## config.mk

```make
export PLATFORM = ihp-sg13g2
export DESIGN_NAME = sr_conv_channel_p
export DESIGN_NICKNAME = d
export VERILOG_FILES = /design/src/rtl/sr_conv_pkg.sv /design/src/rtl/sr_conv_channel_p_round_sat.sv /design/src/rtl/sr_conv_channel_p.sv
export SDC_FILE = /design/constraint.sdc
export NUM_CORES = 2
export LEC_CHECK = 0
export ABC_CLOCK_PERIOD_IN_PS = 4600
export BUFFER_PORTS_ARGS = -buffer_cell sg13g2_buf_2
export CORE_UTILIZATION = 40
export CTS_CLUSTER_DIAMETER = 150
export CTS_CLUSTER_SIZE = 4
export DETAILED_ROUTE_END_ITERATION = 12
export SYNTH_ARGS = -nofsm -noshare
export SYNTH_HDL_FRONTEND = slang
export SYNTH_SLANG_ARGS = --single-unit
```

## constraint.sdc

```tcl
create_clock -name clk -period 4.6 [get_ports clk]
set_clock_uncertainty 0.1 [all_clocks]
set_input_delay 0.92 -clock clk [delete_from_list [all_inputs] [get_ports clk]]
set_output_delay 0.92 -clock clk [all_outputs]
set_load 0.01 [all_outputs]
```

## src/rtl/sr_conv_pkg.sv

```systemverilog
// Shared types and the round-half-to-even / saturate helper used by the
// spatial-reduction convolution blocks.
package sr_conv_pkg;

  localparam int DATA_W_DEF = 16;
  localparam int FRAC_W_DEF = 8;
  localparam int ACC_W_DEF  = 40;

  // Working width of round_sat; any accumulator up to this width fits.
  localparam int RS_W = 64;

  typedef struct packed {
    logic [31:0] ch, tap, col, row;
  } cnt_t;

  typedef struct packed {
    logic signed [RS_W-1:0] val;
    logic                   sat;
  } rs_t;

  function automatic rs_t round_sat(input logic signed [RS_W-1:0] full,
                                    input int frac_w, input int data_w);
    logic signed [RS_W-1:0] q, hi, lo, half, mask;
    rs_t r;
    half = 64'sd1 <<< (frac_w - 1);
    mask = half - 64'sd1;
    q    = full >>> frac_w;
    if (((full & half) != '0) && (((full & mask) != '0) || q[0]))
      q = q + 64'sd1;
    hi    = (64'sd1 <<< (data_w - 1)) - 64'sd1;
    lo    = -(64'sd1 <<< (data_w - 1));
    r.sat = (q > hi) || (q < lo);
    r.val = (q > hi) ? hi : ((q < lo) ? lo : q);
    return r;
  endfunction

endpackage

```

## src/rtl/sr_conv_channel_p_round_sat.sv

```systemverilog
// Output stage: rounds and saturates the accumulated result and registers
// the channel outputs.
module sr_round_sat
  import sr_conv_pkg::*;
#(
  parameter int DATA_W = DATA_W_DEF,
  parameter int FRAC_W = FRAC_W_DEF,
  parameter int ACC_W  = ACC_W_DEF
)(
  input  logic                     clk,
  input  logic                     rst_n,
  input  logic                     clear,
  input  logic                     valid,
  input  logic                     last,
  input  logic signed [ACC_W-1:0]  full,
  output logic signed [DATA_W-1:0] out_data,
  output logic                     out_valid,
  output logic                     out_last,
  output logic                     out_sat
);

  rs_t rs;

  always_comb rs = round_sat(RS_W'(full), FRAC_W, DATA_W);

  // S4: registered outputs; data holds between result pulses
  always_ff @(posedge clk or negedge rst_n) begin
    if (!rst_n) begin
      out_data  <= '0;
      out_valid <= 1'b0;
      out_last  <= 1'b0;
      out_sat   <= 1'b0;
    end else if (clear) begin
      out_valid <= 1'b0;
      out_last  <= 1'b0;
      out_sat   <= 1'b0;
    end else begin
      out_valid <= valid;
      out_last  <= valid && last;
      out_sat   <= valid && rs.sat;
      if (valid) out_data <= DATA_W'(rs.val);
    end
  end

endmodule

```

## src/rtl/sr_conv_channel_p.sv

```systemverilog
// Spatial-reduction convolution accumulator for one output channel: streams
// activation/weight beats, carries per-column partial sums across kernel rows.
module sr_conv_channel_p
  import sr_conv_pkg::*;
#(
  parameter int DATA_W   = DATA_W_DEF,
  parameter int FRAC_W   = FRAC_W_DEF,
  parameter int ACC_W    = ACC_W_DEF,
  parameter int CH       = 64,
  parameter int KW       = 8,
  parameter int KH       = 8,
  parameter int OUT_COLS = 22
)(
  input  logic                     clk,
  input  logic                     rst_n,
  input  logic                     clear,
  input  logic                     in_valid,
  input  logic signed [DATA_W-1:0] in_data,
  input  logic signed [DATA_W-1:0] weight,
  input  logic signed [DATA_W-1:0] bias,
  output logic signed [DATA_W-1:0] out_data,
  output logic                     out_valid,
  output logic                     out_last,
  output logic                     out_sat
);

  localparam int CW    = (OUT_COLS > 1) ? $clog2(OUT_COLS) : 1;
  localparam int DEPTH = 1 << CW;
  localparam int PW    = 2 * DATA_W;

  cnt_t cnt;
  logic take, ch_end, tap_end, col_end, row_end;

  logic signed [DATA_W-1:0] x_p1, w_p1, bias_p1, bias_p2;
  logic [CW-1:0]            col_p1, col_p2;
  logic                     first_p1, last_p1, final_p1;
  logic                     first_p2, last_p2, final_p2;
  logic                     vld_p1, vld_p2, vld_p3, lcol_p3;
  logic signed [PW-1:0]     prod_p2;
  logic signed [ACC_W-1:0]  base_p2, sum_p2, acc_p3, full_p3;
  logic signed [ACC_W-1:0]  col_buf [DEPTH];

  assign take    = in_valid && !clear;
  assign ch_end  = cnt.ch  == 32'(CH - 1);
  assign tap_end = cnt.tap == 32'(KW - 1);
  assign col_end = cnt.col == 32'(OUT_COLS - 1);
  assign row_end = cnt.row == 32'(KH - 1);

  always_ff @(posedge clk or negedge rst_n) begin
    if (!rst_n) begin
      cnt <= '0;
    end else if (clear) begin
      cnt <= '0;
    end else if (in_valid) begin
      cnt.ch <= ch_end ? '0 : cnt.ch + 32'd1;
      if (ch_end) begin
        cnt.tap <= tap_end ? '0 : cnt.tap + 32'd1;
        if (tap_end) begin
          cnt.col <= col_end ? '0 : cnt.col + 32'd1;
          if (col_end) cnt.row <= row_end ? '0 : cnt.row + 32'd1;
        end
      end
    end
  end

  always_ff @(posedge clk or negedge rst_n) begin
    if (!rst_n) begin
      vld_p1 <= 1'b0;
      vld_p2 <= 1'b0;
      vld_p3 <= 1'b0;
    end else if (clear) begin
      vld_p1 <= 1'b0;
      vld_p2 <= 1'b0;
      vld_p3 <= 1'b0;
    end else begin
      vld_p1 <= take;
      vld_p2 <= vld_p1;
      vld_p3 <= vld_p2 && final_p2;
    end
  end

  // S1: operands and position tags
  always_ff @(posedge clk) begin
    if (take) begin
      x_p1     <= in_data;
      w_p1     <= weight;
      bias_p1  <= bias;
      col_p1   <= cnt.col[CW-1:0];
      first_p1 <= (cnt.ch == '0) && (cnt.tap == '0);
      last_p1  <= ch_end && tap_end;
      final_p1 <= ch_end && tap_end && row_end;
    end
  end

  // S2: full-precision signed product
  always_ff @(posedge clk) begin
    if (vld_p1) begin
      prod_p2  <= PW'(x_p1) * PW'(w_p1);
      bias_p2  <= bias_p1;
      col_p2   <= col_p1;
      first_p2 <= first_p1;
      last_p2  <= last_p1;
      final_p2 <= final_p1;
    end
  end

  // S3: the buffer is read and rewritten in this same cycle, so a column
  // revisited on the very next beat already sees the updated partial sum.
  always_comb begin
    base_p2 = first_p2 ? col_buf[col_p2] : acc_p3;
    sum_p2  = base_p2 + ACC_W'(prod_p2);
  end

  always_ff @(posedge clk) begin
    if (vld_p2) acc_p3 <= sum_p2;
    if (vld_p2 && final_p2) begin
      full_p3 <= sum_p2 + (ACC_W'(bias_p2) <<< FRAC_W);
      lcol_p3 <= col_p2 == CW'(OUT_COLS - 1);
    end
  end

  always_ff @(posedge clk or negedge rst_n) begin
    if (!rst_n) begin
      for (int i = 0; i < DEPTH; i++) col_buf[i] <= '0;
    end else if (clear) begin
      for (int i = 0; i < DEPTH; i++) col_buf[i] <= '0;
    end else if (vld_p2 && last_p2) begin
      col_buf[col_p2] <= final_p2 ? '0 : sum_p2;
    end
  end

  sr_round_sat #(
    .DATA_W (DATA_W),
    .FRAC_W (FRAC_W),
    .ACC_W  (ACC_W)
  ) u_round_sat (
    .clk       (clk),
    .rst_n     (rst_n),
    .clear     (clear),
    .valid     (vld_p3),
    .last      (lcol_p3),
    .full      (full_p3),
    .out_data  (out_data),
    .out_valid (out_valid),
    .out_last  (out_last),
    .out_sat   (out_sat)
  );

endmodule

```

Yosys cells after proc, flatten, opt, wreduce, memory -nomap -nowiden
Cells that the tools add are included.

Logic and storage cells: 131. Register bits after elaboration: 1623. Output and inout bits: 19.

Reduce and logical (&&, ||, !) cells: 25. Equality and inequality tests: 5. $mul: 1. $lt $le $gt $ge: 4. Bitwise operators: 2. Muxes and demuxes: 28. $add $sub $neg: 7.

Operator list (number): $mux W1280 (2); $bwmux W1280 (1); $mux W128 (2); $bmux W40 S5 (1); $demux W40 S5 (1); $mux W40 (5); $mux W32 (5); $add A32 B1 Y32 const B (4); $mux W64 (2); $mux W96 (1); $eq A32 B3 Y1 const B (2); $gt A64 B16 Y1 const B (1); $logic_not A32 Y1 (2); $lt A64 B16 Y1 const B (1); $reduce_bool A64 Y1 (1); $add A40 B24 Y40 (1); $add A40 B32 Y40 (1); $add A32 B2 Y33 const B (1); $eq A32 B5 Y1 const B (1); $eq A32 B6 Y1 const B (1); $mul A16 B16 Y32 (1); $mux W16 (2); $logic_and A1 B1 Y1 (10); $reduce_bool A2 Y1 (5); 11 further kinds (18).

Depth between registers and ports, before layout
Word-level depth: 10. Depth in mapped cells: 44.

By module
From an unflattened synthesis, not the netlist that was laid out.

Cells, all modules: 9772. Area total of the unflattened synthesis: 165031.0 um2.

By module, submodules not included: sr_conv_channel_p (instances 1, sequential area each 78578.0 um2, cells each 9609, area an instance 162529.0 um2); sr_round_sat (instances 1, sequential area each 930.8 um2, cells each 163, area an instance 2502.0 um2).

Least setup slack after synthesis
OpenSTA, ideal clock, no wires.

Path type: input to register. Start: input in_valid. End: register cnt[95] in the netlist's numbering. Arrival: 4284 ps. Stages: 32. Slack: 94 ps. Buffers on the path: 5. Data required time: 4378 ps. Library setup time: 122 ps. Cells stage by stage: buf_8 nand3_1 nor2_2 and3_2 and2_1 buf_4 and2_1 buf_2 nand3_1 buf_4 nor2_2 and3_2 buf_2 nand3_1 nor2_2 nand3_1 nor2_1 nand3_1 nor2_2 nand3_1 nor2_2 nand3_1 nor2_1 nand3_1 nor2_2 nand3_1 nor2_1 nand3_1 nor2_2 nand3_1 xor2_1 nor2_1.

RTL lines: start: declaration (RTL line sr_conv_channel_p.sv:17) `input logic in_valid,`; end: declaration (RTL line sr_conv_channel_p.sv:31) `cnt_t cnt;`.

Worst setup path after layout
Start: register col_p2[0]. End: register full_p3[39].

Word-level cells in the longest chain between the ends: 7.

Ends and longest elaborated chain: start: declaration (RTL line sr_conv_channel_p.sv:35) `logic [CW-1:0] col_p1, col_p2;`; start signal: assignment (RTL line sr_conv_channel_p.sv:100) `col_p2 <= col_p1;`; $not A5 Y6 (implied by the code) (RTL line sr_conv_channel_p.sv:110) `base_p2 = first_p2 ? col_buf[col_p2] : acc_p3;`; $bmux W40 S5 (RTL line sr_conv_channel_p.sv:110); $mux W40 (implied by the code) (2 in a row) (RTL line sr_conv_channel_p.sv:110); $mux W40 (RTL line sr_conv_channel_p.sv:110); $add A40 B32 Y40 (RTL line sr_conv_channel_p.sv:111) `sum_p2 = base_p2 + ACC_W'(prod_p2);`; $add A40 B24 Y40 (RTL line sr_conv_channel_p.sv:117) `full_p3 <= sum_p2 + (ACC_W'(bias_p2) <<< FRAC_W);`; end signal: assignment (RTL line sr_conv_channel_p.sv:117); end: declaration (RTL line sr_conv_channel_p.sv:40) `logic signed [ACC_W-1:0] base_p2, sum_p2, acc_p3, full_p3;`.

No other way between the ends. The select of a mux whose other input is x is not followed. A chain may end at the register's enable or synchronous reset.

==> flow_metrics.tcl <==
set metrics [dict create \
    status "finished, violations left" \
    violations "fanout limit, setup timing" \
    nNetsFinal 11600 \
    place.gp.congestion 0.537 \
    die_w_um 681 \
    routed_wire_length_per_instance_um 38.6 \
    yosys.cell_types.count 40 \
    routed-via-count 81900 \
    netlist.top_cell.by_area "sg13g2_dfrbpq_1" \
    final.setup.worst_slack_ps -471 \
    synth_xor_area_share_pct 6.93 \
    setup_tns_ps -51300 \
    mostFrequentLayoutCells "sg13g2_dfrbpq_1 (1604), sg13g2_buf_1 (1547), sg13g2_a22oi_1 (1296), sg13g2_inv_1 (1292), sg13g2_nand2_1 (772)" \
    worst-setup-path-type "register to register" \
    deepest_level_of_the_cts_h_tree 6 \
    vdd_drop_max_uv 37700 \
    placed_instance_area_mm2 0.175 \
    cp_num_buf_inv 10 \
    slew_at_the_pin_closest_to_its_max_slew_limit_ps 1010 \
    ff2ff_setup_slack_ps -470 \
    arrival_time_of_the_worst_setup_path_ps 5310 \
    drv_slew 0 \
    max_freq_mhz 197 \
    first_pass_grt_wire_length_mm 644 \
    cp_max_fo 7 \
    synth.cell_area_mm2 0.167 \
    critical_path.max_stage_delay_ps 340 \
    grt_max_degree 17 \
    yosys_warnings 1 \
    whs_endpoint "u_round_sat.out_data[1]$_DFFE_PN0P_" \
    cp-start-kind "register" \
    avgSynthCellArea_um2 16.9 \
    drtAntennaViolNets 0 \
    crit_required_ps 4840 \
    dominantRegCellSynth "sg13g2_dfrbpq_1" \
    final-setup-viol-count 348 \
    clkSinkCount 1623 \
    rr_worst_depth 37 \
    grt_pass1_vias 79300 \
    dp_hpwl_mm 335 \
    hold_viol_final 0 \
    rows 170 \
    r2r_end "full_p3[39]$_DFFE_PP_" \
    final.min_clock_period_ps 5070 \
    final_util_pct 48.9 \
    cts.path.max_buffers 4 \
    worstSkewPairLatency_ps 480 \
    power-per-cell-area_mw_per_mm2 358 \
    synth-compound-area-share_pct 14.4 \
    synth_comb_area_leader "compound AO/OA/AOI/OAI gates" \
    share_of_final_layout_standard_cells_stronger_than_drive_strength_1_pct 11.0 \
    finalHoldWorstSlack_ps 180 \
    layout_worst_path_cycle_share_pct 110 \
    clock_tree_from_tritoncts "built" \
    synth.top_cell.area_share_pct 47.7 \
    timing.rr.start "col_p2[0]$_DFFE_PP_" \
    number_of_buffers_created_by_cts 488 \
    area_delta_synth_final_pct 21.5 \
    die-height_um 681 \
    cp-end-kind "register" \
    numPortBuffers 70 \
    min_path_type "register to register" \
    drt_drc_violations_left 0 \
    post_synth_mux_area_share_pct 9.41 \
    crit_top_cell "sg13g2_o21ai_1" \
    worst_hold_path.num_cells 2 \
    syn-instance-count 9886 \
    cts_root_buffer "sg13g2_buf_16" \
    critical-path-slowest-cell "sg13g2_a221oi_1" \
    clock_transition_time_at_the_flip_flop_clock_pins_of_the_worst_setup_and_hold_paths_ps 20 \
    synthSimpleGateAreaFrac_pct 10.8 \
    synth.top_cells.by_area "sg13g2_dfrbpq_1 (48%), sg13g2_a22oi_1 (8.4%), sg13g2_mux4_1 (7.3%), sg13g2_xnor2_1 (4.9%), sg13g2_inv_1 (4.2%)" \
    final_cell_count_no_fill 11600 \
    floorplan.initialDensity_pct 40.2 \
    synth_seq_area_share_pct 47.7 \
    max_cap_violations 0 \
    placed_cells_incl_taps 10900 \
    final_design_area_no_fill_mm2 0.203 \
    dr.pass1.iters 7 \
    wl_mm 447 \
    timing.critical_path.max_delay_family "simple AND/OR/NAND/NOR gates" \
    p_leak_nw 14900 \
    rsz0062_at_grt "true" \
    globalRouteTotalUtil_pct 11.9 \
    layout.cells.most_common "sg13g2_dfrbpq_1" \
    drv_fanout 2 \
    grt_overflow_total 0 \
    antenna_found_initial 6 \
    nWellTaps 0 \
    io-pin-count 71 \
    max_slew_margin_pct 59.7 \
    synth_seq_cells 1623 \
    core_area_mm2 0.415 \
    drt_iter0_markers 6893 \
    viasPerCell 7.08 \
    cts_hold_buffers 0 \
    holdCritStartpoint "u_round_sat.out_data[1]$_DFFE_PN0P_" \
    die_footprint_mm2 0.463 \
]
## metal layers
layer	GRT usage [%]	vias up	wire (um)
Metal3	19.1	4546	195000
Metal5	0.131	-	2820
Metal2	27.7	39000	206000
Metal1	-	38200	-
Metal4	1.74	250	42800
## cell usage after synthesis, types with 8 or more instances
master and count:
sg13g2_a21oi_1 285, sg13g2_nor4_1 46, sg13g2_or4_1 8, sg13g2_or3_1 10
sg13g2_and4_1 13, sg13g2_nor2_1 487, sg13g2_nand2b_1 114, sg13g2_nor3_1 66
sg13g2_a21o_1 94, sg13g2_xnor2_1 568, sg13g2_nand3b_1 18, sg13g2_nor2_2 14
sg13g2_nand4_1 71, sg13g2_mux2_1 192, sg13g2_nor2b_1 95, sg13g2_mux4_1 320
sg13g2_buf_4 90, sg13g2_a22oi_1 1296, sg13g2_nand2_1 792, sg13g2_dfrbpq_1 1623
sg13g2_inv_1 1295, sg13g2_and2_1 161, sg13g2_buf_2 184, sg13g2_or2_1 101
sg13g2_buf_1 832, sg13g2_a221oi_1 64, sg13g2_buf_8 70, sg13g2_xor2_1 228
sg13g2_and3_1 18, sg13g2_a21oi_2 9, sg13g2_nand3_1 140, sg13g2_o21ai_1 556
## stage by stage
stage / power, mW / setup WS (ps)
floorplan: 37.9 / 94.1
global placement: 46.0 / -1090
detailed placement: 46.6 / -1090
CTS: 69.8 / -363
global route: 75.8 / -735
finish: 72.6 / -471
## worst reg2reg max path, delay by kind of cell, from the launching register on
kind / cells / stage delay (ps)
simple gates: 15 / 1900
compound gates: 9 / 1200
mux: 3 / 510
flops: 1 / 190
buf+inv: 10 / 1040
## flip-flops by register name (all words and copies together) (netlist names), 5 cells and up
register	count
col_buf	1280
cnt	128
acc_p3	40
full_p3	40
prod_p2	32
bias_p1	16
bias_p2	16
u_round_sat.out_data	16
w_p1	16
x_p1	16
col_p1	5
col_p2	5
## cells by family (layout without fill, tap and decap cells)
logic type	Yosys count	after routing
mux	512	512
simple gates	2171	2171
xor+xnor	796	796
other cells	1	197
flops	1623	1623
compound gates	2304	2304
buf+inv	2479	3968
## cell type report
cell class | count | area (um^2)
multi-input cells | 5783 | 69600
flip-flops and latches | 1623 | 79500
inverters | 1298 | 7080
tie cells | 193 | 1400
repair buffers | 2138 | 20900
fillers | 22500 | 212000
clock inverters | 3 | 20.0
diodes | 4 | 21.8
clock buffers | 529 | 24000
## power breakdown
part,switching [mW],internal (mW)
combinational,16.7,13.1
clock,6.15,16.6
sequential,0.255,19.8
total,23.1,49.5
## worst max-delay path by stage
stage                        startpoint                       end  slack (ps)  cells past startpoint
floorplan                      in_valid       cnt[95]$_DFFE_PN0P_          90                     32
global placement    col_p2[0]$_DFFE_PP_  col_buf[479]$_DFFE_PN0P_       -1090                     35
detailed placement  col_p2[0]$_DFFE_PP_   col_buf[39]$_DFFE_PN0P_       -1090                     35
CTS                 col_p2[0]$_DFFE_PP_   col_buf[79]$_DFFE_PN0P_        -360                     35
global route        col_p2[0]$_DFFE_PP_     full_p3[39]$_DFFE_PP_        -740                     37
finish              col_p2[0]$_DFFE_PP_     full_p3[39]$_DFFE_PP_        -470                     37
## what timing repair did
action                                  CTS  global route
endpoints found under the setup margin  592           603
pin swaps                                27           206
setup buffers                            61           136
gates resized for setup                 104           243
No activity file was read; power rests on OpenSTA's default activity.
